The PDK used here is ASAP7 with modified .lib files: the timing, capacitance and power values were changed, while the .lef, .gds and wire RC files are unchanged. All results below are for the modified .lib, and differ from what the original PDK gives.

<file path="config.mk">
export PLATFORM = asap7
export DESIGN_NAME = lcd_bus_receiver
export DESIGN_NICKNAME = d
export VERILOG_FILES = /design/src/rtl/lcd_pkg.sv /design/src/rtl/lcd_ddram.sv /design/src/rtl/lcd_bus_receiver.sv
export SDC_FILE = /design/constraint.sdc
export NUM_CORES = 1
export LEC_CHECK = 0
export BC_NLDM_LIB_FILES = /design/modified/asap7sc7p5t_AO_RVT_FF_nldm_211120.lib /design/modified/asap7sc7p5t_INVBUF_RVT_FF_nldm_220122.lib /design/modified/asap7sc7p5t_OA_RVT_FF_nldm_211120.lib /design/modified/asap7sc7p5t_SIMPLE_RVT_FF_nldm_211120.lib /design/modified/asap7sc7p5t_SEQ_RVT_FF_nldm_220123.lib
export BUFFER_PORTS_ARGS = -buffer_cell BUFx2_ASAP7_75t_R
export CAP_MARGIN = 30
export CORE_MARGIN = 2.5
export CORE_UTILIZATION = 54
export CORNER = BC
export DETAILED_ROUTE_END_ITERATION = 8
export PLACE_DENSITY = 0.76
export SLEW_MARGIN = 10
export SYNTH_ARGS = -nofsm -noshare
export SYNTH_HDL_FRONTEND = slang
export SYNTH_HIERARCHICAL = 1
export SYNTH_MINIMUM_KEEP_SIZE = 0
export SYNTH_SLANG_ARGS = --single-unit
</file>
<file path="constraint.sdc">
# times in ps, capacitances in fF
create_clock -name clk -period 505 [get_ports clk]
set_input_delay 25.25 -clock clk [delete_from_list [all_inputs] [get_ports clk]]
set_output_delay 25.25 -clock clk [all_outputs]
set_load 2 [all_outputs]
</file>
<file path="src/rtl/lcd_pkg.sv">
// Shared definitions for the HD44780-style LCD bus receiver: opcodes, states and
// DDRAM address helpers.
package lcd_pkg;

   localparam logic [7:0] CMD_CLEAR     = 8'h01;
   localparam logic [7:0] CMD_HOME      = 8'h02;
   localparam logic [7:0] CMD_ENTRY     = 8'h04;
   localparam logic [7:0] CMD_DISPCTL   = 8'h08;
   localparam logic [7:0] CMD_SHIFT     = 8'h10;
   localparam logic [7:0] CMD_FUNC_MASK = 8'h60;
   localparam logic [7:0] CMD_SET_DDRAM = 8'h80;

   localparam logic [6:0] ADDR_BAD_MASK = 7'h30;
   localparam logic [6:0] LINE2_BASE    = 7'h40;
   localparam int unsigned DDRAM_DEPTH  = 32;
   localparam logic [7:0] BLANK_CHAR    = 8'h20;

   typedef enum logic [1:0] {StClear, StIdle, StExec} state_e;

   typedef enum logic [2:0] {
      CmdNop, CmdClear, CmdHome, CmdEntry, CmdDispCtl, CmdShift, CmdFunc, CmdSetDdram
   } cmd_e;

   // Highest set bit selects the instruction.
   function automatic cmd_e decode_cmd(input logic [7:0] b);
      cmd_e c;
      if ((b & CMD_SET_DDRAM) != 8'h00)      c = CmdSetDdram;
      else if ((b & CMD_FUNC_MASK) != 8'h00) c = CmdFunc;
      else if ((b & CMD_SHIFT) != 8'h00)     c = CmdShift;
      else if ((b & CMD_DISPCTL) != 8'h00)   c = CmdDispCtl;
      else if ((b & CMD_ENTRY) != 8'h00)     c = CmdEntry;
      else if ((b & CMD_HOME) != 8'h00)      c = CmdHome;
      else if ((b & CMD_CLEAR) != 8'h00)     c = CmdClear;
      else                                   c = CmdNop;
      return c;
   endfunction

   // Cursor step with line wrap: 0x0F <-> 0x40 and 0x4F <-> 0x00.
   function automatic logic [6:0] step_addr(input logic [6:0] a, input logic inc);
      logic [6:0] n;
      if (inc) begin
         if (a[3:0] == 4'hF) n = a[6] ? 7'h00 : LINE2_BASE;
         else                n = a + 7'd1;
      end else begin
         if (a[3:0] == 4'h0) n = a[6] ? 7'h0F : (LINE2_BASE | 7'h0F);
         else                n = a - 7'd1;
      end
      return n;
   endfunction

   function automatic logic [4:0] ddram_index(input logic [6:0] a);
      return {a[6], a[3:0]};
   endfunction

endpackage

</file>
<file path="src/rtl/lcd_ddram.sv">
// 2x16 character DDRAM: one write port, one registered read port.
// Reads of an index being written in the same cycle return the old byte.
module lcd_ddram
   import lcd_pkg::*;
(
   input  logic       clk,
   input  logic       rst,
   input  logic       wr_en,
   input  logic [4:0] wr_addr,
   input  logic [7:0] wr_data,
   input  logic [4:0] rd_addr,
   output logic [7:0] rd_data
);

   logic [7:0] mem_q [DDRAM_DEPTH];

   always_ff @(posedge clk) begin
      if (wr_en) begin
         mem_q[wr_addr] <= wr_data;
      end
   end

   always_ff @(posedge clk) begin
      if (rst) begin
         rd_data <= 8'h00;
      end else begin
         rd_data <= mem_q[rd_addr];
      end
   end

endmodule

</file>
<file path="src/rtl/lcd_bus_receiver.sv">
// Receiving end of an 8-bit HD44780 parallel bus: latches on EN fall, checks timing and
// busy violations, decodes commands and keeps DDRAM, cursor and display flags.
module lcd_bus_receiver
   import lcd_pkg::*;
#(
   parameter int unsigned MIN_EN_CYCLES     = 23,
   parameter int unsigned BUSY_CYCLES       = 2000,
   parameter int unsigned CLEAR_BUSY_CYCLES = 82000
) (
   input  logic       clk,
   input  logic       rst,
   input  logic       lcd_rs,
   input  logic       lcd_en,
   input  logic [7:0] lcd_data_bus,
   input  logic [4:0] rd_addr,
   output logic [7:0] rd_data,
   input  logic       err_clr,
   output logic       busy,
   output logic [6:0] cursor_addr,
   output logic       display_on,
   output logic       cursor_on,
   output logic       blink_on,
   output logic       entry_inc,
   output logic       entry_shift,
   output logic       cmd_strobe,
   output logic       data_strobe,
   output logic [7:0] rx_byte,
   output logic       timing_err,
   output logic       busy_err,
   output logic       addr_err
);

   localparam int unsigned   HiW       = $clog2(MIN_EN_CYCLES + 1);
   localparam logic [HiW-1:0] HiMax    = HiW'(MIN_EN_CYCLES);
   localparam logic [16:0]   BusyLoad  = 17'(BUSY_CYCLES - 1);
   localparam logic [16:0]   ClearLoad = 17'(CLEAR_BUSY_CYCLES - 1);
   localparam logic [4:0]    WipeLast  = 5'(DDRAM_DEPTH - 1);

   state_e         state_q;
   logic [4:0]     wipe_idx_q;
   logic [16:0]    busy_cnt_q;
   logic           en_q, rs_q;
   logic [7:0]     data_q;
   logic [HiW-1:0] hi_cnt_q;
   logic           busy_q;
   logic [6:0]     cursor_q;
   logic           display_on_q, cursor_on_q, blink_on_q, entry_inc_q, entry_shift_q;
   logic           cmd_strobe_q, data_strobe_q;
   logic [7:0]     rx_byte_q;
   logic           timing_err_q, busy_err_q, addr_err_q;

   logic           fall, wide_enough, accept;
   cmd_e           cmd;
   logic           ram_we;
   logic [4:0]     ram_waddr;
   logic [7:0]     ram_wdata;

   assign fall        = en_q & ~lcd_en;
   assign wide_enough = (hi_cnt_q == HiMax);
   assign accept      = fall & wide_enough & ~busy_q;
   assign cmd         = decode_cmd(data_q);

   // Wipe owns the write port while clearing; accepts only happen when idle.
   always_comb begin
      ram_we    = 1'b0;
      ram_waddr = ddram_index(cursor_q);
      ram_wdata = data_q;
      if (!rst) begin
         if (state_q == StClear) begin
            ram_we    = 1'b1;
            ram_waddr = wipe_idx_q;
            ram_wdata = BLANK_CHAR;
         end else if (accept && rs_q) begin
            ram_we = 1'b1;
         end
      end
   end

   lcd_ddram u_ddram (
      .clk     (clk),
      .rst     (rst),
      .wr_en   (ram_we),
      .wr_addr (ram_waddr),
      .wr_data (ram_wdata),
      .rd_addr (rd_addr),
      .rd_data (rd_data)
   );

   always_ff @(posedge clk) begin
      if (rst) begin
         state_q       <= StClear;
         wipe_idx_q    <= '0;
         busy_cnt_q    <= '0;
         en_q          <= 1'b0;
         rs_q          <= 1'b0;
         data_q        <= 8'h00;
         hi_cnt_q      <= '0;
         busy_q        <= 1'b1;
         cursor_q      <= '0;
         display_on_q  <= 1'b0;
         cursor_on_q   <= 1'b0;
         blink_on_q    <= 1'b0;
         entry_inc_q   <= 1'b1;
         entry_shift_q <= 1'b0;
         cmd_strobe_q  <= 1'b0;
         data_strobe_q <= 1'b0;
         rx_byte_q     <= 8'h00;
         timing_err_q  <= 1'b0;
         busy_err_q    <= 1'b0;
         addr_err_q    <= 1'b0;
      end else begin
         en_q          <= lcd_en;
         rs_q          <= lcd_rs;
         data_q        <= lcd_data_bus;
         hi_cnt_q      <= !lcd_en ? '0 : (wide_enough ? hi_cnt_q : hi_cnt_q + 1'b1);
         cmd_strobe_q  <= 1'b0;
         data_strobe_q <= 1'b0;

         if (err_clr) begin
            timing_err_q <= 1'b0;
            busy_err_q   <= 1'b0;
            addr_err_q   <= 1'b0;
         end

         unique case (state_q)
            StClear: begin
               wipe_idx_q <= wipe_idx_q + 5'd1;
               // Busy keeps counting during the wipe; a reset wipe starts from zero.
               if (wipe_idx_q == WipeLast) begin
                  if (busy_cnt_q == '0) begin
                     state_q <= StIdle;
                     busy_q  <= 1'b0;
                  end else begin
                     state_q    <= StExec;
                     busy_cnt_q <= busy_cnt_q - 17'd1;
                  end
               end else if (busy_cnt_q != '0) begin
                  busy_cnt_q <= busy_cnt_q - 17'd1;
               end
            end
            StExec: begin
               if (busy_cnt_q == '0) begin
                  state_q <= StIdle;
                  busy_q  <= 1'b0;
               end else begin
                  busy_cnt_q <= busy_cnt_q - 17'd1;
               end
            end
            default: ;
         endcase

         if (fall) begin
            if (!wide_enough) begin
               timing_err_q <= 1'b1;
            end else if (busy_q) begin
               busy_err_q <= 1'b1;
            end else begin
               rx_byte_q <= data_q;
               if (rs_q) begin
                  data_strobe_q <= 1'b1;
                  cursor_q      <= step_addr(cursor_q, entry_inc_q);
                  busy_q        <= 1'b1;
                  busy_cnt_q    <= BusyLoad;
                  state_q       <= StExec;
               end else begin
                  cmd_strobe_q <= 1'b1;
                  if (cmd != CmdNop) begin
                     busy_q     <= 1'b1;
                     busy_cnt_q <= BusyLoad;
                     state_q    <= StExec;
                  end
                  unique case (cmd)
                     CmdClear: begin
                        state_q     <= StClear;
                        wipe_idx_q  <= '0;
                        cursor_q    <= '0;
                        entry_inc_q <= 1'b1;
                        busy_cnt_q  <= ClearLoad;
                     end
                     CmdHome: begin
                        cursor_q   <= '0;
                        busy_cnt_q <= ClearLoad;
                     end
                     CmdEntry: begin
                        entry_inc_q   <= data_q[1];
                        entry_shift_q <= data_q[0];
                     end
                     CmdDispCtl: begin
                        display_on_q <= data_q[2];
                        cursor_on_q  <= data_q[1];
                        blink_on_q   <= data_q[0];
                     end
                     CmdShift: begin
                        if (!data_q[3]) cursor_q <= step_addr(cursor_q, data_q[2]);
                     end
                     CmdSetDdram: begin
                        if ((data_q[6:0] & ADDR_BAD_MASK) != 7'h00) addr_err_q <= 1'b1;
                        else                                        cursor_q   <= data_q[6:0];
                     end
                     default: ;
                  endcase
               end
            end
         end
      end
   end

   assign busy        = busy_q;
   assign cursor_addr = cursor_q;
   assign display_on  = display_on_q;
   assign cursor_on   = cursor_on_q;
   assign blink_on    = blink_on_q;
   assign entry_inc   = entry_inc_q;
   assign entry_shift = entry_shift_q;
   assign cmd_strobe  = cmd_strobe_q;
   assign data_strobe = data_strobe_q;
   assign rx_byte     = rx_byte_q;
   assign timing_err  = timing_err_q;
   assign busy_err    = busy_err_q;
   assign addr_err    = addr_err_q;

endmodule
</file>
<file path="asap7_excerpts/config.mk">
# From asap7/config.mk (excerpt)
# The design's config.mk overrides what is set with ?=.
export DONT_USE_CELLS          = *x1p*_ASAP7* *xp*_ASAP7*
export DONT_USE_CELLS          += SDF* ICG*
export MIN_ROUTING_LAYER       ?= M2
export MIN_CLK_ROUTING_LAYER   ?= M4
export MAX_ROUTING_LAYER       ?= M7
</file>
<file path="asap7_excerpts/tech.lef">
# From asap7/lef/asap7_tech_1x_201209.lef (excerpt)
LAYER M1
  TYPE ROUTING ;
  DIRECTION VERTICAL ;
  PITCH 0.036 ;
  WIDTH 0.018 ;
END M1
LAYER M2
  TYPE ROUTING ;
  DIRECTION HORIZONTAL ;
  WIDTH 0.018 ;
  PITCH 0.045 0.036 ;
END M2
LAYER M3
  TYPE ROUTING ;
  DIRECTION VERTICAL ;
  PITCH 0.036 ;
  WIDTH 0.018 ;
END M3
LAYER M4
  TYPE ROUTING ;
  DIRECTION HORIZONTAL ;
  PITCH 0.048 ;
  WIDTH 0.024 ;
END M4
LAYER M5
  TYPE ROUTING ;
  DIRECTION VERTICAL ;
  PITCH 0.048 ;
  WIDTH 0.024 ;
END M5
LAYER M6
  TYPE ROUTING ;
  DIRECTION HORIZONTAL ;
  PITCH 0.064 ;
  WIDTH 0.032 ;
END M6
LAYER M7
  TYPE ROUTING ;
  DIRECTION VERTICAL ;
  PITCH 0.064 ;
  WIDTH 0.032 ;
  TYPE ROUTING ;
  DIRECTION VERTICAL ;
END M7
# From asap7/lef/asap7sc7p5t_28_R_1x_220121a.lef (excerpt)
SITE asap7sc7p5t
  CLASS CORE ;
  SIZE 0.054 BY 0.270 ;
END asap7sc7p5t
</file>
<file path="asap7_excerpts/setRC.tcl">
# From asap7/setRC.tcl (excerpt)
# Resistance in kohm and capacitance in fF, per um of wire. Final timing uses extracted values instead.
set_layer_rc -layer M2 -resistance 4.62311E-02 -capacitance 1.84542E-01
set_layer_rc -layer M3 -resistance 3.63251E-02 -capacitance 1.53955E-01
set_layer_rc -layer M4 -resistance 2.03083E-02 -capacitance 1.89434E-01
set_layer_rc -layer M5 -resistance 1.93005E-02 -capacitance 1.71593E-01
set_layer_rc -layer M6 -resistance 1.18619E-02 -capacitance 1.76146E-01
set_layer_rc -layer M7 -resistance 1.25311E-02 -capacitance 1.47030E-01
set_wire_rc -signal -resistance 3.23151E-02 -capacitance 1.73323E-01
set_wire_rc -clock -resistance 5.13971E-02 -capacitance 1.44549E-01
</file>
<file path="asap7_excerpts/modified/cells.lib">
/* Modified .lib (not the original ASAP7 values) */
/* An excerpt, not the whole library; the values are the modified ones that the flow read. Cells:
   for some kinds of gate, the type with the most instances after synthesis of the first run. Some
   cells of the worst setup path after synthesis of the first run are included. Some of that path's
   arcs have their delay table, with only the index points near the path's slews and loads. Where
   several tables fit an arc's edges, the slowest sets its delay; tables that set no delay on this
   path are left out. The other tables are samples, cut to their first index points. Units and
   nominal conditions, the same in each file, are given once. Other cells, attributes and tables are
   omitted. */
/* /design/modified/asap7sc7p5t_AO_RVT_FF_nldm_211120.lib (modified) */
library (asap7sc7p5t_AO_RVT_FF_nldm_211120) {
  delay_model : table_lookup;
  capacitive_load_unit (1,ff);
  leakage_power_unit : "1pW";
  time_unit : "1ps";
  voltage_unit : "1V";
  input_threshold_pct_fall : 50;
  input_threshold_pct_rise : 50;
  nom_voltage : 0.77;
  output_threshold_pct_fall : 50;
  output_threshold_pct_rise : 50;
  slew_lower_threshold_pct_fall : 10;
  slew_lower_threshold_pct_rise : 10;
  slew_upper_threshold_pct_fall : 90;
  slew_upper_threshold_pct_rise : 90;
  lu_table_template (delay_template_7x7_x1) {
    variable_1 : input_net_transition;
    variable_2 : total_output_net_capacitance;
  }
  cell (AO21x1_ASAP7_75t_R) {
    area : 0.08748;
    leakage_power () {
      value : 145.167;
    }
    pin (Y) {
      direction : output;
      function : "(A1 * A2) + (B)";
      timing () {
        related_pin : "B";
        timing_sense : positive_unate;
        timing_type : combinational;
        when : "(!A1 * A2)";
        cell_fall (delay_template_7x7_x1) {
          index_1 ("10, 20, 40");
          index_2 ("0.72, 1.44, 2.88");
          values ( \
            "24.151, 27.4281, 33.0999", \
            "27.2839, 30.5936, 36.2995", \
            "32.1217, 35.5578, 41.3811" \
          );
        }
      }
    }
    pin (A1) {
      direction : input;
      capacitance : 0.545607;
    }
    pin (A2) {
      direction : input;
      capacitance : 0.558072;
    }
    pin (B) {
      direction : input;
      capacitance : 0.558327;
    }
  }
}
/* /design/modified/asap7sc7p5t_INVBUF_RVT_FF_nldm_220122.lib (modified) */
library (asap7sc7p5t_INVBUF_RVT_FF_nldm_211120) {
  lu_table_template (delay_template_7x7_x1) {
    variable_1 : input_net_transition;
    variable_2 : total_output_net_capacitance;
  }
  cell (BUFx2_ASAP7_75t_R) {
    area : 0.0729;
    leakage_power () {
      value : 157.431;
    }
    pin (Y) {
      direction : output;
      function : "A";
      timing () {
        related_pin : "A";
        timing_sense : positive_unate;
        timing_type : combinational;
        cell_fall (delay_template_7x7_x1) {
          index_1 ("10, 20, 40, 80");
          index_2 ("2.88, 5.76, 11.52");
          values ( \
            "30.5238, 37.2254, 49.509", \
            "36.0715, 42.7779, 54.9868", \
            "44.716, 51.6511, 64.0204", \
            "56.7602, 63.8862, 76.598" \
          );
        }
      }
    }
    pin (A) {
      direction : input;
      capacitance : 0.519338;
    }
  }
  cell (INVx1_ASAP7_75t_R) {
    area : 0.04374;
    leakage_power () {
      value : 53.4906;
    }
    pin (Y) {
      direction : output;
      function : "!A";
      timing () {
        related_pin : "A";
        timing_sense : negative_unate;
        timing_type : combinational;
        cell_rise (delay_template_7x7_x1) {
          index_1 ("5, 10");
          index_2 ("0.72, 1.44, 2.88");
          values ( \
            "5.97175, 8.24243, 12.6888", \
            "7.67116, 10.176, 14.6023" \
          );
        }
      }
    }
    pin (A) {
      direction : input;
      capacitance : 0.724739;
    }
  }
}
/* /design/modified/asap7sc7p5t_OA_RVT_FF_nldm_211120.lib (modified) */
library (asap7sc7p5t_OA_RVT_FF_nldm_211120) {
  lu_table_template (delay_template_7x7_x1) {
    variable_1 : input_net_transition;
    variable_2 : total_output_net_capacitance;
  }
  power_lut_template (power_template_7x7_x1) {
    variable_1 : input_transition_time;
    variable_2 : total_output_net_capacitance;
  }
  cell (OA21x2_ASAP7_75t_R) {
    area : 0.10206;
    leakage_power () {
      value : 144.439;
    }
    pin (Y) {
      direction : output;
      function : "(A1 * B) + (A2 * B)";
      timing () {
        related_pin : "B";
        timing_sense : positive_unate;
        timing_type : combinational;
        when : "(A1 * !A2)";
        cell_rise (delay_template_7x7_x1) {
          index_1 ("10, 20, 40");
          index_2 ("2.88, 5.76, 11.52");
          values ( \
            "34.454, 42.1172, 56.0522", \
            "37.5853, 45.2546, 59.189", \
            "42.5689, 50.3526, 64.4341" \
          );
        }
      }
      internal_power () {
        related_pin : "B";
        when : "(!A1 * A2)";
        rise_power (power_template_7x7_x1) {
          index_1 ("5, 10, 20");
          index_2 ("1.44, 2.88");
          values ( \
            "0.218889, 0.229019", \
            "0.212941, 0.222399", \
            "0.208147, 0.214914" \
          );
        }
      }
    }
    pin (A1) {
      direction : input;
      capacitance : 0.488502;
    }
    pin (A2) {
      direction : input;
      capacitance : 0.512307;
    }
    pin (B) {
      direction : input;
      capacitance : 0.502694;
    }
  }
}
/* /design/modified/asap7sc7p5t_SIMPLE_RVT_FF_nldm_211120.lib (modified) */
library (asap7sc7p5t_SIMPLE_RVT_FF_nldm_250407) {
  lu_table_template (delay_template_7x7) {
    variable_1 : input_net_transition;
    variable_2 : total_output_net_capacitance;
  }
  power_lut_template (power_template_7x7) {
    variable_1 : input_transition_time;
    variable_2 : total_output_net_capacitance;
  }
  cell (AND2x2_ASAP7_75t_R) {
    area : 0.08748;
    pin (Y) {
      direction : output;
      function : "(A * B)";
      timing () {
        related_pin : "B";
        timing_sense : positive_unate;
        timing_type : combinational;
        cell_rise (delay_template_7x7) {
          index_1 ("10, 20, 40, 80");
          index_2 ("1.44, 2.88, 5.76");
          values ( \
            "28.173, 32.5739, 40.1973", \
            "32.8662, 37.2648, 44.9244", \
            "39.072, 43.5595, 51.308", \
            "47.1451, 51.7148, 59.5216" \
          );
        }
      }
    }
    pin (A) {
      direction : input;
      capacitance : 0.401524;
    }
    pin (B) {
      direction : input;
      capacitance : 0.409678;
    }
  }
  cell (AND3x1_ASAP7_75t_R) {
    area : 0.08748;
    cell_leakage_power : 83.827;
    leakage_power () {
      value : 83.827;
    }
    pin (Y) {
      direction : output;
      function : "(A * B * C)";
    }
    pin (A) {
      direction : input;
      capacitance : 0.463859;
    }
    pin (B) {
      direction : input;
      capacitance : 0.434837;
    }
    pin (C) {
      direction : input;
      capacitance : 0.458246;
    }
  }
  cell (NAND2x1_ASAP7_75t_R) {
    area : 0.08748;
    cell_leakage_power : 106.613;
    leakage_power () {
      value : 106.613;
    }
    pin (Y) {
      direction : output;
      function : "(!A) + (!B)";
      timing () {
        related_pin : "B";
        timing_sense : negative_unate;
        timing_type : combinational;
        cell_rise (delay_template_7x7) {
          index_1 ("20, 40");
          index_2 ("0.72, 1.44");
          values ( \
            "11.4527, 14.6376", \
            "15.1959, 19.3686" \
          );
        }
      }
      internal_power () {
        related_pin : "B";
        rise_power (power_template_7x7) {
          index_1 ("5, 10, 20");
          index_2 ("0.72, 1.44");
          values ( \
            "0.238273, 0.260509", \
            "0.217319, 0.236611", \
            "0.209911, 0.221452" \
          );
        }
      }
    }
    pin (A) {
      direction : input;
      capacitance : 1.11135;
    }
    pin (B) {
      direction : input;
      capacitance : 1.11297;
    }
  }
  cell (NOR2x1_ASAP7_75t_R) {
    area : 0.08748;
    cell_leakage_power : 55.5062;
    leakage_power () {
      value : 55.5062;
    }
    pin (Y) {
      direction : output;
      function : "(!A * !B)";
      timing () {
        related_pin : "B";
        timing_sense : negative_unate;
        timing_type : combinational;
        cell_fall (delay_template_7x7) {
          index_1 ("20, 40, 80");
          index_2 ("0.72, 1.44, 2.88");
          values ( \
            "10.3961, 13.4833, 18.4202", \
            "13.1171, 17.1299, 23.6087", \
            "16.7167, 21.9963, 30.5131" \
          );
        }
      }
    }
    pin (A) {
      direction : input;
      capacitance : 1.13302;
    }
    pin (B) {
      direction : input;
      capacitance : 1.14836;
    }
  }
  cell (OR3x1_ASAP7_75t_R) {
    area : 0.08748;
    cell_leakage_power : 141.245;
    leakage_power () {
      value : 141.245;
    }
    pin (Y) {
      direction : output;
      function : "(A) + (B) + (C)";
      timing () {
        related_pin : "A";
        timing_sense : positive_unate;
        timing_type : combinational;
        cell_rise (delay_template_7x7) {
          index_1 ("5, 10");
          index_2 ("0.72, 1.44, 2.88");
          values ( \
            "10.4848, 12.6694, 16.7641", \
            "11.9618, 14.1492, 18.2517" \
          );
        }
      }
    }
    pin (A) {
      direction : input;
      capacitance : 0.509882;
    }
    pin (B) {
      direction : input;
      capacitance : 0.478286;
    }
    pin (C) {
      direction : input;
      capacitance : 0.504089;
    }
  }
  cell (XNOR2x2_ASAP7_75t_R) {
    area : 0.16038;
    cell_leakage_power : 203.762;
    leakage_power () {
      value : 203.762;
    }
    pin (Y) {
      direction : output;
      function : "(A * B) + (!A * !B)";
      timing () {
        related_pin : "A";
        timing_sense : non_unate;
        timing_type : combinational;
        cell_rise (delay_template_7x7) {
          index_1 ("5, 10, 20");
          index_2 ("1.44, 2.88");
          values ( \
            "26.1265, 28.9834", \
            "27.5823, 30.446", \
            "30.1303, 32.9903" \
          );
        }
      }
    }
    pin (A) {
      direction : input;
      capacitance : 0.822502;
    }
    pin (B) {
      direction : input;
      capacitance : 0.770898;
    }
  }
}
/* /design/modified/asap7sc7p5t_SEQ_RVT_FF_nldm_220123.lib (modified) */
library (asap7sc7p5t_SEQ_RVT_FF_nldm_220123) {
  lu_table_template (delay_template_7x7) {
    variable_1 : input_net_transition;
    variable_2 : total_output_net_capacitance;
  }
  power_lut_template (passive_power_template_7x1) {
    variable_1 : input_transition_time;
  }
  cell (DFFHQNx1_ASAP7_75t_R) {
    area : 0.2916;
    leakage_power () {
      value : 179.331;
    }
    pin (QN) {
      direction : output;
      function : "IQN";
      timing () {
        related_pin : "CLK";
        timing_sense : non_unate;
        timing_type : rising_edge;
        cell_fall (delay_template_7x7) {
          index_1 ("5, 10");
          index_2 ("0.72, 1.44, 2.88");
          values ( \
            "47.3649, 52.6098, 61.1013", \
            "49.6066, 54.8561, 63.3496" \
          );
        }
      }
    }
    pin (CLK) {
      direction : input;
      capacitance : 0.52723;
      internal_power () {
        when : "(!D * !QN)";
        fall_power (passive_power_template_7x1) {
          index_1 ("5, 10");
          values ( \
            "0.671543, 0.666122" \
          );
        }
      }
    }
    pin (D) {
      direction : input;
      capacitance : 0.627563;
    }
    ff (IQN,IQNN) {
      clocked_on : "CLK";
      next_state : "!D";
    }
  }
}
</file>
The following results are with the modified .lib, not the original.
# Cells and area after synthesis of the first run, for the excerpt's cell types
# synth_cell_usage
cell_type,count,area_um2
DFFHQNx1,329,95.936
NAND2x1,280,24.494
OA21x2,196,20.004
AO21x1,155,13.559
INVx1,150,6.561
BUFx2,135,9.842
NOR2x1,86,7.523
AND3x1,82,7.173
AND2x2,56,4.899
OR3x1,43,3.762
XNOR2x2,16,2.566
other types (31),293,34.628
all cells,1821,230.947

# Worst setup path after synthesis of the first run, arc by arc
# No wires, ideal clock.
# synth_launch
path_kind,reg-to-reg
launch_clk_at_ps,0.0
# synth_path_arcs
cell_type,arc,edges,input_slew_ps,fanout,load_fF,arc_delay_ps
DFFHQNx1,CLK->QN,rise->fall,0.0,1,0.52,43.7
BUFx2,A->Y,fall->fall,17.1,9,6.02,41.7
NAND2x1,A->Y,fall->rise,31.9,5,3.76,28.4
NOR2x1,B->Y,rise->fall,36.2,2,1.63,17.3
BUFx2,A->Y,fall->fall,25.1,10,7.57,48.9
NAND2x1,B->Y,fall->rise,38.8,1,0.50,13.7
OA21x2,B->Y,rise->rise,18.3,8,3.87,39.7
AND3x1,B->Y,rise->rise,29.0,2,0.93,37.9
BUFx2,A->Y,rise->rise,18.9,10,6.50,42.8
AND2x2,B->Y,rise->rise,39.5,1,0.52,36.0
BUFx2,A->Y,rise->rise,11.7,7,7.41,41.5
BUFx2,A->Y,rise->rise,43.9,10,6.76,51.6
NOR2x1,B->Y,rise->fall,41.9,1,0.56,12.4
AO21x1,B->Y,fall->fall,15.0,1,0.63,25.3
# synth_path_end
arrival_time_ps,480.9
required_time_ps,488.6
path_slack_ps,7.6

The following results are with the modified .lib, not the original.
==> results.txt, run 1 <==
Status -> complete, no violations
Mapped Avg Cell Area -> 0.127 um^2
Max incr delay on CP -> 95 ps
Vias in the first global route -> 14000
Clock sinks -> 329
Area occupied by multi-input gates -> 116 um^2
DR WL M4 -> 404 um
Die ar. -> 659 um^2
Die Y -> 25.7 um
Crit path time final -> 466 ps
Synthesized cell area -> 231 um^2
Setup repair after global routing missed its margin -> no
Post-layout util -> 0.586
Sequential fraction of the synthesis area -> 0.415
Routability congestion estimate -> 0.544
Layout filler cell count -> 2078
Clock Path Buffers -> 3
WP buf/inv -> 1
Synth Instances -> 1821
Starting Density -> 0.553
Power per cell area -> 10700 mW/mm^2
Routed wl M3 -> 2310 um
CP Launch Type -> flip-flop
CP Capture Type -> flip-flop
Tightest Pin Transition -> 241 ps
Setup TNS -> 0 ps
CORE AREA -> 418 um^2
Slowest-stage cell, CP -> NAND2x1
DP Wirelength -> 2990 um
Skew-Pair Late Insertion Delay -> 144 ps
HP Class -> input pin to flip-flop
Worst rel slew slack -> 0.247
Slew Viols, Final -> 0
# DRC -> 0
Layout cell share with drive strength beyond 1 -> 0.354
Final Skew -> 10.3 ps
Total wire length -> 4670 um
Antenna Nets Post-Route -> 0
Die X -> 25.7 um
Top Layer Used -> M5
Nets -> 1869
Via density -> 7.63
PnR Total Power -> 2.61 mW
Crit Path Max Fanout -> 15
GRT Residual Overflow -> 0
Number of gates resized after cts -> 0
Max Freq -> 2150 MHz
Synth unique cells -> 42
CTS Buf Count -> 42
CP Data Arrival Time -> 586 ps
Final instance area -> 245 um^2
MaxCap Viol Count -> 0
Asr flop ratio synth -> 0
Tot GR Track Use -> 0.0825
Area post-placement -> 229 um^2
CTS tree -> done
Delay-heaviest family, CP -> simple AND/OR/NAND/NOR gates
Synthesized net count -> 1839
Final Setup Violations -> 0
Final-report hold violation count -> 0
Via count -> 15500
Reg clk slew, reported paths -> 21 ps
Crit path kind -> flip-flop to flip-flop
Worst vdd ir -> 3280 uV
First-pass GRT wire length -> 7280 um
WL M2 -> 1850 um
# diodes -> 0
Area growth syn-to-layout -> 5.94%
Starting DRT DRC Count -> 465
Fin crit share -> 0.923
YS warnings -> 33
PortBufs -> 51
Hold_ws -> 16.3 ps
Seq cells post-synth -> 329
Storage element area -> 95.9 um^2
P_leak -> 224 nW
Site Rows -> 75
1st-pass router iterations -> 4
Mean routed wirelength per cell -> 2.30 um
I/O pin count -> 52
Largest net degree at the start of global routing -> 70
Most used cell, CP -> NAND2x1
Root buf cell -> BUFx4
Main synth FF type -> DFFHQNx1
H-tree depth -> 2
WP data required -> 625 ps
Critical-path cell list -> NAND2x1, NOR2x1, NAND2x1, OA21x2, INVx1, AND3x1, NAND2x1, OA21x2
power breakdown:
group	total, mW	switching (mW)	internal [mW]
logic	0.618	0.257	0.361
registers	1.31	0.135	1.18
clock network	0.676	0.352	0.323
total	2.61	0.744	1.86
worst paths after layout:
kind	from	end	slack [ps]	cells past startpoint
hold / removal	rd_addr[4]	u_ddram/rd_data[1]$_SDFF_PP0_	16	6
setup reg to reg	state_q[1]$_SDFF_PP0_	u_ddram/mem_q[8][2]$_DFFE_PP_	39	8
hold reg to reg	u_ddram/mem_q[8][6]$_DFFE_PP_	u_ddram/mem_q[8][6]$_DFFE_PP_	58	1
setup / recovery	state_q[1]$_SDFF_PP0_	u_ddram/mem_q[8][2]$_DFFE_PP_	39	8
cell usage after synthesis, drive strengths merged (9+ instances only):
cell      n  share of area
OA21    196          0.087
OR4      13         0.0057
OR2      42          0.016
AND5      9         0.0053
INV     153          0.029
XNOR2    16          0.011
DFFHQN  329           0.42
OA211   107          0.054
AND3     83          0.032
BUF     158          0.054
AOI21    12         0.0061
OR3      43          0.016
NAND2   280           0.11
NOR2     87          0.033
OAI21    33          0.017
AO21    156          0.059
AND2     57          0.022
cell usage in the layout, fill, tap and decap left out, types with 56 or more instances in the layout:
master	n
BUFx2	125
OA21x2	196
NOR2x1	86
NAND2x1	280
AND3x1	82
INVx1	150
AND2x2	56
AO21x1	155
DFFHQNx1	329
OA211x2	107
state kept, by name, summed over array words and instances (netlist names), 2 cells and up:
register	flops
u_ddram/mem_q	256
rx_byte	8
state_q	2
data_q	8
cursor_addr	7
hi_cnt_q	5
u_ddram/rd_data	8
wipe_idx_q	5
busy_cnt_q	17
through the flow:
step                      std cells  setup slack (ps)
final                          2032              38.8
after global routing           2032              23.7
after CTS                      2032              41.8
after detailed placement       1882              53.5
after global placement         1882              66.4
after floorplan                1821              7.63
routing by layer:
metal / vias to the layer above / GRT usage
M6: 0 / 0
M2: 8443 / 0.193
M7: - / 0
M3: 810 / 0.170
M1: 6154 / -
M5: 0 / 0.0173
M4: 105 / 0.0180
final cells by class:
cell class | count | area share
Clock buffer | 72 | 0.0430
Clock inverter | 3 | 0.000715
Inverter | 153 | 0.0275
Multi-Input combinational cell | 1181 | 0.473
Sequential cell | 329 | 0.392
Tap cell | 150 | 0.0179
Timing Repair Buffer | 144 | 0.0453
logic make-up after synthesis:
family / after synthesis / share of synthesized area
flops: 329 / 0.415
compound gates: 535 / 0.245
simple gates: 627 / 0.243
buf+inv: 311 / 0.0830
xor+xnor: 19 / 0.0133
repair_timing:
item / CTS / global route
setup buffers: 0 / 0
endpoints found under the hold margin: 51 / 0
hold buffers: 75 / 0
tightest hold or removal path, delay by kind of cell:
kind                   cells  cell delay (ps)
AO/OA/AOI/OAI              1               39
buffers and inverters      4               84
AND/OR/NAND/NOR            1               29
(Power assumes the default switching activity.)
==> run 2: changes to the inputs <==
--- a/config.mk
+++ b/config.mk
@@ -13,6 +13,7 @@
 export CORNER = BC
 export DETAILED_ROUTE_END_ITERATION = 8
 export PLACE_DENSITY = 0.76
+export REMOVE_ABC_BUFFERS = 1
 export SLEW_MARGIN = 10
 export SYNTH_ARGS = -nofsm -noshare
 export SYNTH_HDL_FRONTEND = slang
The following results are with the modified .lib, not the original.
==> run 2 against run 1 <==
Compared with the run above: core utilization down 0.20 points; first-iteration DRC count shrank 31%; flip-flop and latch count stayed put; sequential share of layout area is 0.13 points higher; register-to-register slack better by 11 ps; clock power fell by 2%; via count is 1.8% higher; worst setup slack gained 11 ps; largest cell class unchanged.
==> results.txt, run 2 (synthesis gave the netlist of run 1 again) <==
WP buf/inv -> 1
Die X -> 25.7 um
Layout filler cell count -> 2071
Storage element area -> 95.9 um^2
CTS Buf Count -> 42
MaxCap Viol Count -> 0
Worst vdd ir -> 3200 uV
Max incr delay on CP -> 81 ps
PortBufs -> 51
Post-layout util -> 0.584
Layout cell share with drive strength beyond 1 -> 0.353
Total wire length -> 4780 um
Post-CTS Setup Bufs -> 0
Slowest-stage cell, CP -> AND3x1
CTS tree -> done
Crit path kind -> flip-flop to flip-flop
FF-to-FF path depth -> 8
Max reg flops -> 256
Final Skew -> 9.49 ps
Tot GR Track Use -> 0.0834
Skew-Pair Late Insertion Delay -> 140 ps
Setup TNS -> 0 ps
# DRC -> 0
I/O pin count -> 52
Delay-heaviest family, CP -> simple AND/OR/NAND/NOR gates
DP Wirelength -> 3010 um
Starting DRT DRC Count -> 319
Power per cell area -> 10600 mW/mm^2
CP Data Arrival Time -> 575 ps
Crit Path Max Fanout -> 15
Setup repair after global routing missed its margin -> no
Fin crit share -> 0.902
Final instance area -> 244 um^2
CP Launch Type -> flip-flop
Final Setup Violations -> 0
Status -> complete, no violations
Crit path time final -> 456 ps
Top flop regs -> u_ddram/mem_q (256), busy_cnt_q (17)
WP data required -> 625 ps
Vias in the first global route -> 14000
Largest Register -> u_ddram/mem_q
Pre-CTS WS -> 59.3 ps
Reg clk slew, reported paths -> 21 ps
Routability congestion estimate -> 0.554
Final-report hold violation count -> 0
Worst rel slew slack -> 0.314
Post-Layout Cell Count -> 2027
GRT Residual Overflow -> 0
Commonest non-fill, non-tap cell in the layout -> DFFHQNx1
Area growth syn-to-layout -> 5.59%
# diodes -> 0
Clock sinks -> 329
Post-Place Cells -> 1883
Hold_ws -> 9.81 ps
H-tree depth -> 2
Mean routed wirelength per cell -> 2.36 um
Nets -> 1865
Critical-path cell list -> NAND2x1, NOR2x1, OA21x2, INVx1, AND3x1, NAND2x1, NAND2x1, OA21x2
Area occupied by multi-input gates -> 116 um^2
Cell depth of the worst setup path -> 8
Tightest Pin Transition -> 220 ps
PnR Total Power -> 2.59 mW
CORE AREA -> 418 um^2
Max Freq -> 2200 MHz
1st-pass router iterations -> 5
Via density -> 7.79
Starting Density -> 0.553
Largest net degree at the start of global routing -> 53
Worst Hold Path Cells -> 5
First-pass GRT wire length -> 7380 um
HP Class -> input pin to flip-flop
CP Capture Type -> flip-flop
Area post-placement -> 228 um^2
Site Rows -> 75
Slew Viols, Final -> 0
Most frequent cells in the layout -> DFFHQNx1 (329), NAND2x1 (280), OA21x2 (196), AO21x1 (155), INVx1 (150)
Clock Path Buffers -> 3
Die Y -> 25.7 um
Antenna Nets Post-Route -> 0
Via count -> 15800
Root buf cell -> BUFx4
Most used cell, CP -> NAND2x1
Die ar. -> 659 um^2
Setup slack after layout -> 49.4 ps
Number of gates resized after cts -> 0
P_leak -> 222 nW
-- run 2: layout make-up --
class	instances	share of cell area
inverters	153	0.0276
flip-flops and latches	329	0.393
clock inverters	5	0.00120
multi-input cells	1181	0.475
repair buffers	140	0.0439
clock buffers	69	0.0409
well taps	150	0.0179
-- run 2: worst paths after layout --
check	start	to	slack, ps
max	state_q[1]$_SDFF_PP0_	u_ddram/mem_q[15][6]$_DFFE_PP_	49
min	rd_addr[3]	u_ddram/rd_data[5]$_SDFF_PP0_	10
max reg2reg	state_q[1]$_SDFF_PP0_	u_ddram/mem_q[15][6]$_DFFE_PP_	49
min reg2reg	cursor_addr[5]$_SDFFE_PP0P_	cursor_addr[5]$_SDFFE_PP0P_	57
-- run 2: per-layer routing --
metal  up-vias  wire length (um)  track usage
M7           -                 0            0
M6           0                 0            0
M5           0                89       0.0150
M4         102               501       0.0231
M3         885              2330        0.169
M2        8658              1860        0.197
M1        6145                 -            -
-- run 2: worst register-to-register path: cells and delay by family, from the launching register on --
family	cells	stage delay, ps
and+or+nand+nor	5	257
AOI/OAI and AO/OA	2	92
DFF	1	71
buffers and inverters	1	16
-- run 2: power by group --
part	internal [mW]	switching, mW	total [mW]
clock	0.304	0.356	0.660
sequential	1.18	0.135	1.31
combinational	0.361	0.259	0.620
-- run 2: what timing repair did --
action	CTS	global route
endpoints found under the setup margin	0	0
hold buffers	70	0
hold endpoints to repair	53	0
==> run 3: changes to the inputs <==
--- a/config.mk
+++ b/config.mk
@@ -9,11 +9,11 @@
 export BUFFER_PORTS_ARGS = -buffer_cell BUFx2_ASAP7_75t_R
 export CAP_MARGIN = 30
 export CORE_MARGIN = 2.5
-export CORE_UTILIZATION = 54
+export CORE_UTILIZATION = 56
 export CORNER = BC
+export CTS_CLUSTER_SIZE = 24
 export DETAILED_ROUTE_END_ITERATION = 8
-export PLACE_DENSITY = 0.76
-export REMOVE_ABC_BUFFERS = 1
+export PLACE_DENSITY = 0.78
 export SLEW_MARGIN = 10
 export SYNTH_ARGS = -nofsm -noshare
 export SYNTH_HDL_FRONTEND = slang
The following results are with the modified .lib, not the original.
==> run 3 against run 2 <==
Compared with the run above: first-iteration DRC count increased by 41%; clock skew decreased by 0.73 ps; core utilization increased by 2.0 points; power increased by 0.10%; die area decreased by 2.9%; maximum frequency increased by 0.49%; critical path type unchanged; hold slack improved by 14 ps; clock power increased by 1%; sequential share of layout area about the same; flip-flop and latch count unchanged.
==> results.txt, run 3 (synthesis gave the netlist of run 1 again) <==
Slowest-stage cell, CP -> NAND2x1
CORE AREA -> 405 um^2
Worst rel slew slack -> 0.297
Mean routed wirelength per cell -> 2.30 um
Power per cell area -> 10600 mW/mm^2
Routed wl M3 -> 2310 um
Worst vdd ir -> 2570 uV
Fin crit share -> 0.898
Crit path kind -> flip-flop to flip-flop
Setup TNS -> 0 ps
Critical-path cell list -> NAND2x1, NOR2x1, NAND2x1, OA21x2, INVx1, AND3x1, NAND2x1, OA21x2
Crit Path Max Fanout -> 16
CP Data Arrival Time -> 571 ps
Clock Path Buffers -> 3
H-tree depth -> 2
Final-report hold violation count -> 0
Setup repair after global routing missed its margin -> no
Most frequent cells in the layout -> DFFHQNx1 (329), NAND2x1 (280), OA21x2 (196), AO21x1 (155), INVx1 (150)
Clock sinks -> 329
Commonest non-fill, non-tap cell in the layout -> DFFHQNx1
Top flop regs -> u_ddram/mem_q (256), busy_cnt_q (17)
Max Freq -> 2210 MHz
HP Class -> input pin to flip-flop
Site Rows -> 74
Capturing point of the worst reg2reg path -> u_ddram/mem_q[22][5]$_DFFE_PP_
DP Wirelength -> 2970 um
Largest Register -> u_ddram/mem_q
Die ar. -> 640 um^2
Area growth syn-to-layout -> 5.69%
Root buf cell -> BUFx4
Via count -> 15700
Skew-Pair Late Insertion Delay -> 142 ps
WL M2 -> 1800 um
I/O pin count -> 52
CP startpoint -> state_q[1]$_SDFF_PP0_
P_leak -> 223 nW
First-pass GRT wire length -> 7210 um
CP Capture Type -> flip-flop
PortBufs -> 51
Final Skew -> 8.76 ps
MaxCap Viol Count -> 0
Starting DRT DRC Count -> 449
GRT Residual Overflow -> 0
Reg2reg setup slack -> 52 ps
Hold path start -> lcd_data_bus[2]
Hold Path Sink -> data_q[2]$_SDFF_PP0_
Tot GR Track Use -> 0.0846
Vias in the first global route -> 13900
1st-pass router iterations -> 4
# DRC -> 0
Die Y -> 25.3 um
Starting Density -> 0.571
Max reg flops -> 256
PnR Total Power -> 2.60 mW
Tightest Pin Transition -> 225 ps
CTS Buf Count -> 42
WP data required -> 623 ps
Layout filler cell count -> 1979
Layout cell share with drive strength beyond 1 -> 0.353
CTS tree -> done
Worst r2r src -> state_q[1]$_SDFF_PP0_
FF-to-FF path depth -> 8
Via density -> 7.77
Post-CTS Setup Bufs -> 0
Most used cell, CP -> NAND2x1
Total wire length -> 4650 um
Slew Viols, Final -> 0
Crit path time final -> 453 ps
Max incr delay on CP -> 86 ps
Antenna Nets Post-Route -> 0
Post-layout util -> 0.603
# diodes -> 0
Routability congestion estimate -> 0.552
Largest net degree at the start of global routing -> 66
Worst Hold Path Cells -> 7
DR WL M4 -> 441 um
Nets -> 1864
Die X -> 25.3 um
CP Launch Type -> flip-flop
Final Setup Violations -> 0
Reg clk slew, reported paths -> 22 ps
Status -> complete, no violations
## run 3: changes by cell type in the layout (fill, tap and decap cells not counted)
| cell | change |
|---|---|
| BUFx2 | +2 |
| BUFx3 | -6 |
| BUFx4 | -6 |
| BUFx4f | +3 |
| BUFx6f | +3 |
| BUFx8 | +2 |
| INVx3 | +2 |
## run 3: power by group
part	switching (mW)	total (mW)	internal, mW
logic	0.255	0.615	0.360
registers	0.135	1.31	1.18
clock network	0.360	0.667	0.308
## run 3: stage by stage
stage | instance area (um^2) | setup WS, ps | hold slack, ps | instances
floorplan | 231 | 7.63 | 32.1 | 1821
global placement | 228 | 74.4 | 54.3 | 1878
detailed placement | 228 | 67.7 | 54.3 | 1878
CTS | 244 | 58.1 | 0.501 | 2024
global route | 244 | 33.7 | 14.2 | 2025
finish | 244 | 51.7 | 23.6 | 2025
## run 3: worst max path at each step
stage                                           to  slack [ps]  cells past startpoint
global route        u_ddram/mem_q[22][5]$_DFFE_PP_          34                      8
detailed placement  u_ddram/mem_q[29][7]$_DFFE_PP_          68                      8
floorplan           u_ddram/mem_q[30][5]$_DFFE_PP_           8                     13
finish              u_ddram/mem_q[22][5]$_DFFE_PP_          52                      8
global placement    u_ddram/mem_q[29][5]$_DFFE_PP_          74                      8
CTS                 u_ddram/mem_q[22][5]$_DFFE_PP_          58                      8
## run 3: routing by layer
layer  vias up  track usage  share of wire
M1        6143            -              -
M5           6       0.0159          0.021
M4         105       0.0197          0.095
M7           -            0              0
M3         860        0.176           0.50
M6           0            0        0.00021
M2        8611        0.197           0.39
## run 3: worst max-delay path: cells and delay by family, from the launching register on
kind	cells	cell delay (ps)
AND/OR/NAND/NOR	5	244
AO/OA/AOI/OAI	2	92
flip-flops	1	71
buffers and inverters	1	16
## run 3: area by class of cell
class	instances	area (um^2)	share of cell area
well taps	148	4.32	0.0177
repair buffers	139	10.8	0.0441
multi-input cells	1181	116	0.475
clock inverters	7	0.437	0.00179
inverters	153	6.74	0.0276
clock buffers	68	10.1	0.0412
flip-flops and latches	329	95.9	0.393
## run 3: repair_timing
item,4_1_cts,5_1_grt
endpoints found under the setup margin,0,0
hold buffers,71,1
resized for setup,0,0
endpoints found under the hold margin,45,1
